## config.mk

```make
export PLATFORM = ihp-sg13g2
export DESIGN_NAME = mem_access_ctrl
export DESIGN_NICKNAME = d
export VERILOG_FILES = /design/src/rtl/mem_ctrl_pkg.sv /design/src/rtl/mem_access_ctrl_lane.sv /design/src/rtl/mem_access_ctrl.sv
export SDC_FILE = /design/constraint.sdc
export NUM_CORES = 1
export LEC_CHECK = 0
export BUFFER_PORTS_ARGS = -buffer_cell sg13g2_buf_2
export CORE_ASPECT_RATIO = 0.5
export CORE_MARGIN = 22
export CORE_UTILIZATION = 42
export CTS_CLUSTER_SIZE = 8
export DETAILED_ROUTE_END_ITERATION = 10
export HOLD_SLACK_MARGIN = 0.02
export PLACE_DENSITY_LB_ADDON = 0.08
export SYNTH_ARGS = -nofsm -noshare
export SYNTH_HDL_FRONTEND = slang
export SYNTH_SLANG_ARGS = --single-unit
```

## constraint.sdc

```tcl
create_clock -name clk -period 0.9 [get_ports clk]
set_input_delay 0.045 -clock clk [delete_from_list [all_inputs] [get_ports clk]]
set_output_delay 0.045 -clock clk [all_outputs]
set_load 0.01 [all_outputs]
```

## src/rtl/mem_ctrl_pkg.sv

```systemverilog
// Shared types, constants and request-legality helper for the memory access controller.
// Sub-word (byte/halfword) support is enabled by defining MEM_SUBWORD_EN.
package mem_ctrl_pkg;

    localparam int WORD_BYTES = 4;
    localparam int WORD_BITS  = WORD_BYTES * 8;

    typedef enum logic [1:0] {
        BYTE = 2'b00,
        HALF = 2'b01,
        WORD = 2'b10,
        RSVD = 2'b11
    } mem_size_e;

    typedef enum logic [1:0] {
        IDLE,
        RD,
        WR,
        RESP
    } mem_state_e;

    // True when the access size cannot be honoured at this byte offset.
    function automatic logic misaligned(input mem_size_e size, input logic [1:0] addr_lo);
        logic bad;
        case (size)
            BYTE:    bad = 1'b0;
            HALF:    bad = addr_lo[0];
            WORD:    bad = |addr_lo;
            default: bad = 1'b1;
        endcase
        return bad;
    endfunction

endpackage

```

## src/rtl/mem_access_ctrl_lane.sv

```systemverilog
// Byte-lane alignment: extracts and extends sub-word loads, merges sub-word stores.
// Instantiated by mem_access_ctrl only when MEM_SUBWORD_EN is defined.
module mem_lane_align
    import mem_ctrl_pkg::*;
(
    input  logic [31:0] word,
    input  logic [1:0]  addr_lo,
    input  logic [1:0]  size,
    input  logic        is_unsigned,
    input  logic [31:0] wdata,
    output logic [31:0] load_data,
    output logic [31:0] merged
);

    logic [4:0]           shamt;
    logic [WORD_BITS-1:0] shifted;
    logic [WORD_BITS-1:0] mask;
    logic                 sign;

    assign shamt = {addr_lo, 3'b000};

    // NOTE: every output of a combinational block gets a value on every path,
    // otherwise synthesis infers a latch to hold the old one.
    always_comb begin
        shifted   = word >> shamt;
        mask      = '1;
        sign      = 1'b0;
        load_data = word;
        case (mem_size_e'(size))
            BYTE: begin
                sign      = ~is_unsigned & shifted[7];
                load_data = {{24{sign}}, shifted[7:0]};
                mask      = 32'h0000_00FF << shamt;
            end
            HALF: begin
                sign      = ~is_unsigned & shifted[15];
                load_data = {{16{sign}}, shifted[15:0]};
                mask      = 32'h0000_FFFF << shamt;
            end
            default: ;
        endcase
        merged = (word & ~mask) | ((wdata << shamt) & mask);
    end

endmodule

```

## src/rtl/mem_access_ctrl.sv

```systemverilog
// Load/store initiator for the edge-triggered single-port data memory.
// Define MEM_SUBWORD_EN to enable byte/halfword loads and read-modify-write stores.
module mem_access_ctrl
    import mem_ctrl_pkg::*;
#(
    parameter int MEM_WORDS = 1024
) (
    input  logic        clk,
    input  logic        rst_n,
    input  logic        req_valid,
    output logic        req_ready,
    input  logic        req_write,
    input  logic [1:0]  req_size,
    input  logic        req_unsigned,
    input  logic [31:0] req_addr,
    input  logic [31:0] req_wdata,
    output logic        resp_valid,
    input  logic        resp_ready,
    output logic [31:0] resp_rdata,
    output logic        resp_err,
    output logic [31:0] mem_addr,
    output logic [31:0] mem_wdata,
    output logic        mem_read,
    output logic        mem_write,
    input  logic [31:0] mem_rdata
);

    localparam logic [29:0] WORD_LIMIT = 30'(MEM_WORDS);

    mem_state_e state_q, state_d;
    mem_size_e  size_in;
    logic       accept;
    logic       req_err;

    assign size_in = mem_size_e'(req_size);
    assign accept  = req_valid && req_ready;

    always_comb begin
`ifdef MEM_SUBWORD_EN
        req_err = misaligned(size_in, req_addr[1:0]);
`else
        req_err = (size_in != WORD) || (req_addr[1:0] != 2'b00);
`endif
        if (req_addr[31:2] >= WORD_LIMIT) req_err = 1'b1;
    end

`ifdef MEM_SUBWORD_EN
    logic        write_q;
    logic        unsigned_q;
    logic [1:0]  size_q;
    logic [1:0]  addr_lo_q;
    logic [31:0] wdata_q;
    logic [31:0] load_data;
    logic [31:0] merged;

    mem_lane_align u_lane (
        .word        (mem_rdata),
        .addr_lo     (addr_lo_q),
        .size        (size_q),
        .is_unsigned (unsigned_q),
        .wdata       (wdata_q),
        .load_data   (load_data),
        .merged      (merged)
    );

    always_ff @(posedge clk or negedge rst_n) begin
        if (!rst_n) begin
            write_q    <= 1'b0;
            unsigned_q <= 1'b0;
            size_q     <= 2'b00;
            addr_lo_q  <= 2'b00;
            wdata_q    <= '0;
        end else if (accept) begin
            write_q    <= req_write;
            unsigned_q <= req_unsigned;
            size_q     <= req_size;
            addr_lo_q  <= req_addr[1:0];
            wdata_q    <= req_wdata;
        end
    end
`else
    logic unused_sub;
    assign unused_sub = req_unsigned;
`endif

    // NOTE: sequential state uses non-blocking assignments so every flop
    // samples pre-edge values regardless of process ordering.
    always_ff @(posedge clk or negedge rst_n) begin
        if (!rst_n) state_q <= IDLE;
        else        state_q <= state_d;
    end

    always_comb begin
        state_d = state_q;
        case (state_q)
            IDLE: begin
                if (accept) begin
                    if (req_err)             state_d = RESP;
                    else if (!req_write)     state_d = RD;
                    else if (size_in == WORD) state_d = WR;
                    else                     state_d = RD;
                end
            end
`ifdef MEM_SUBWORD_EN
            RD:      state_d = write_q ? WR : RESP;
`else
            RD:      state_d = RESP;
`endif
            WR:      state_d = RESP;
            RESP:    if (resp_ready) state_d = IDLE;
            default: state_d = IDLE;
        endcase
    end

    // Handshake flags and strobes are decoded from the next state into flops,
    // so the memory sees clean single-cycle pulses that reset clears at once.
    always_ff @(posedge clk or negedge rst_n) begin
        if (!rst_n) begin
            req_ready  <= 1'b0;
            resp_valid <= 1'b0;
            mem_read   <= 1'b0;
            mem_write  <= 1'b0;
        end else begin
            req_ready  <= (state_d == IDLE);
            resp_valid <= (state_d == RESP);
            mem_read   <= (state_d == RD);
            mem_write  <= (state_d == WR);
        end
    end

    always_ff @(posedge clk or negedge rst_n) begin
        if (!rst_n) begin
            mem_addr   <= '0;
            mem_wdata  <= '0;
            resp_rdata <= '0;
            resp_err   <= 1'b0;
        end else if (accept) begin
            mem_addr   <= {2'b00, req_addr[31:2]};
            mem_wdata  <= req_wdata;
            resp_rdata <= '0;
            resp_err   <= req_err;
        end else if (state_q == RD) begin
`ifdef MEM_SUBWORD_EN
            if (write_q) mem_wdata  <= merged;
            else         resp_rdata <= load_data;
`else
            resp_rdata <= mem_rdata;
`endif
        end
    end

endmodule

```

==> results.json <==
{
  "worstMarginPinSlew_ns": 0.223,
  "ant_nets": 0,
  "wl_per_cell_um": 31.1,
  "cp.buffers_inverters": 5,
  "syn_to_final_growth_pct": 69.0,
  "yosysTopAreaCell": "dfrbpq_1",
  "critPathArrivalTime_ns": 1.11,
  "seq_area_um2": 4950,
  "timing.rr.start": "req_ready",
  "gp_congestion": 0.591,
  "p_per_area_nw_per_um2": 1580,
  "syn-mean-instance-area_um2": 25.5,
  "timing.hold.ws_ns": 0.0781,
  "place_hpwl_mm": 14.6,
  "slowest_delay_ns": 0.19,
  "grt-ovfl-total": 0,
  "grt_use_total_pct": 8.59,
  "grt_max_degree": 17,
  "drt-initial-drc-count": 173,
  "syn_area_um2": 7050,
  "p_leak_nw": 423,
  "worst_slack_ns": -0.0318,
  "netlist.area_leader.share_pct": 70.2,
  "crit_fanout": 7,
  "die_h_um": 136,
  "via_per_inst": 5.29,
  "clk_pin_slew_worst_paths_ns": 0.03,
  "cts_made_buffers": 17,
  "multi_input_area_um2": 1810,
  "cts_root_buf": "buf_8",
  "grt_pass1_wl_mm": 28.8,
  "start_util_pct": 42.5,
  "fin_util_pct": 71.8,
  "end_kind": "flop",
  "synth_area_leaders": "dfrbpq_1 (70%), mux2_1 (15%), a22oi_1 (5.1%)",
  "final_max_slew_viol_count": 0,
  "r2r-end": "resp_rdata[3]",
  "synth_warnings": 1,
  "cts.path.max_buffers": 2,
  "ys_seq_elements": 101,
  "nets": 734,
  "nWellTaps": 0,
  "cap_violations": 0,
  "ys_seq_area_share_pct": 70.2,
  "crit_family": "buffers and inverters",
  "skew_ns": 0.00847,
  "dr_total_vias": 3381,
  "cp-startpoint": "req_ready",
  "worst_setup_path_start_kind": "flop",
  "antenna_cells": 0,
  "rsz0062_at_grt": "yes",
  "design_area_um2": 11900,
  "drc": 0,
  "post-place-cells": 508,
  "drv_fanout": 1,
  "max_freq_ghz": 1.07,
  "setup_viol": 2,
  "hold_violations": 0,
  "cts_tree": "built",
  "violations": "max-fanout violations, negative setup slack",
  "dp_slack_ns": -0.138,
  "min_period_over_period_pct": 104,
  "grt_pass1_vias": 3707,
  "stdcell_count": 639,
  "drive_gt1_share_pct": 40.7,
  "die_x_um": 227,
  "io-pin-count": 205,
  "ys_types": 21,
  "nFillCells": 678,
  "r2r_setup_slack_ns": -0.03,
  "placed_cell_area_um2": 9330,
  "hp-class": "in -> async",
  "synthCells": 277,
  "num_rows": 24,
  "htreeDepth": 4,
  "crit_top_cell": "buf_16",
  "coreArea_um2": 16600,
  "portBuffers": 201,
  "clock_latency_ns": 0.30,
  "period_minus_slack_ns": 0.932,
  "cp.required_ns": 1.08,
  "path_class": "reg -> reg",
  "cp_slowest_cell": "dfrbpq_2",
  "crit_chain": "and2_1 -> a21oi_2 -> buf_8 -> buf_16 -> buf_16 -> buf_1 -> a22oi_1 -> inv_1",
  "die_area_um2": 30800,
  "cts.sinks": 101,
  "outcome": "finished, violations left",
  "slew_headroom_pct": 91.1,
  "first_pass_iters": 4,
  "ir_drop_v": 0.0146,
  "reg2reg_depth": 8,
  "drt_wl_total_mm": 19.9,
  "antenna_found_initial": 0
}
report_power, final:
group | internal, mW | switching (mW)
Clock | 2.70 | 1.35
Sequential | 8.81 | 0.685
Combinational | 3.00 | 2.24
area by class of cell:
type | instances | share of cell area, %
tie | 2 | 0.122
clock buffer | 17 | 6.29
multi-input combinational | 123 | 15.2
inverter | 36 | 1.66
sequential | 101 | 41.5
timing repair buffer | 349 | 34.7
clock inverter | 11 | 0.502
synth_stat cells:
master and number:
or2_1 1, nor2_1 2, buf_1 6, nand2_2 1, buf_2 10, dfrbpq_1 101
mux2_1 60, and3_1 1, nand4_1 1, tielo 1, and2_1 3, nand3_1 1
mux2_2 1, o21ai_1 2, inv_1 36, nor4_2 2, a21oi_1 5, nor2_2 1
nand2_1 3, nor4_1 6, a22oi_1 33
how the worst max path moves through the flow:
stage	endpoint	slack, ns	depth (start not counted)
2_1_floorplan	mem_addr[14]	0.06	4
3_3_place_gp	resp_valid	-0.04	7
3_5_place_dp	mem_addr[6]	-0.14	5
4_1_cts	resp_rdata[1]	0.006	6
5_1_grt	resp_rdata[3]	-0.04	8
6_report	resp_rdata[3]	-0.03	8
per-layer routing:
| metal | track usage, % | part of all wire, % | up-vias | routed length (um) |
|---|---|---|---|---|
| Metal2 | 23.3 | 59 | 1562 | 11800 |
| Metal1 | - | - | 1761 | - |
| Metal3 | 12.2 | 39 | 58 | 7740 |
| Metal4 | 0.388 | 1.9 | 0 | 374 |
| Metal5 | 0 | 0 | - | 0 |
timing repair:
item | in CTS | in global routing
endpoints found under the hold margin | 101 | 0
setup buffers | 1 | 7
hold buffers | 97 | 0
pin swaps | 4 | 16
gates resized for setup | 4 | 16
setup endpoints to repair | 10 | 16
cloned | 0 | 0
per-stage QoR:
stage	TNS, ns	power [mW]
floorplan	0	11.5
finish	-0.0330	18.8
global placement	-0.155	14.0
global route	-0.178	19.5
detailed placement	-2.11	14.2
CTS	0	18.5
cell usage in the layout (no fill, tap or decap), types with 2 or more instances in the layout:
master / instances
nand2_1: 3
dfrbpq_1: 100
a21oi_1: 4
mux2_1: 60
buf_4: 7
nor4_1: 3
nor2_2: 2
buf_2: 209
buf_16: 19
buf_1: 22
and2_1: 3
a22oi_1: 33
tielo: 2
dlygate4sd3_1: 97
nor4_2: 5
buf_8: 12
o21ai_1: 2
inv_1: 46
state kept, by name, indices dropped and copies added, names as in the netlist:
signal / count
mem_read: 1
mem_write: 1
req_ready: 1
resp_rdata: 32
mem_addr: 30
state_q: 2
mem_wdata: 32
resp_valid: 1
resp_err: 1
kinds of logic after synthesis:
group	count (synthesis)	share of synthesized area [%]
compound gates	40	5.98
buf+inv	52	4.68
flops	101	70.2
simple gates	22	3.35
mux	61	15.7
other cells	1	0.103
Power figures use the tool's default switching activity.
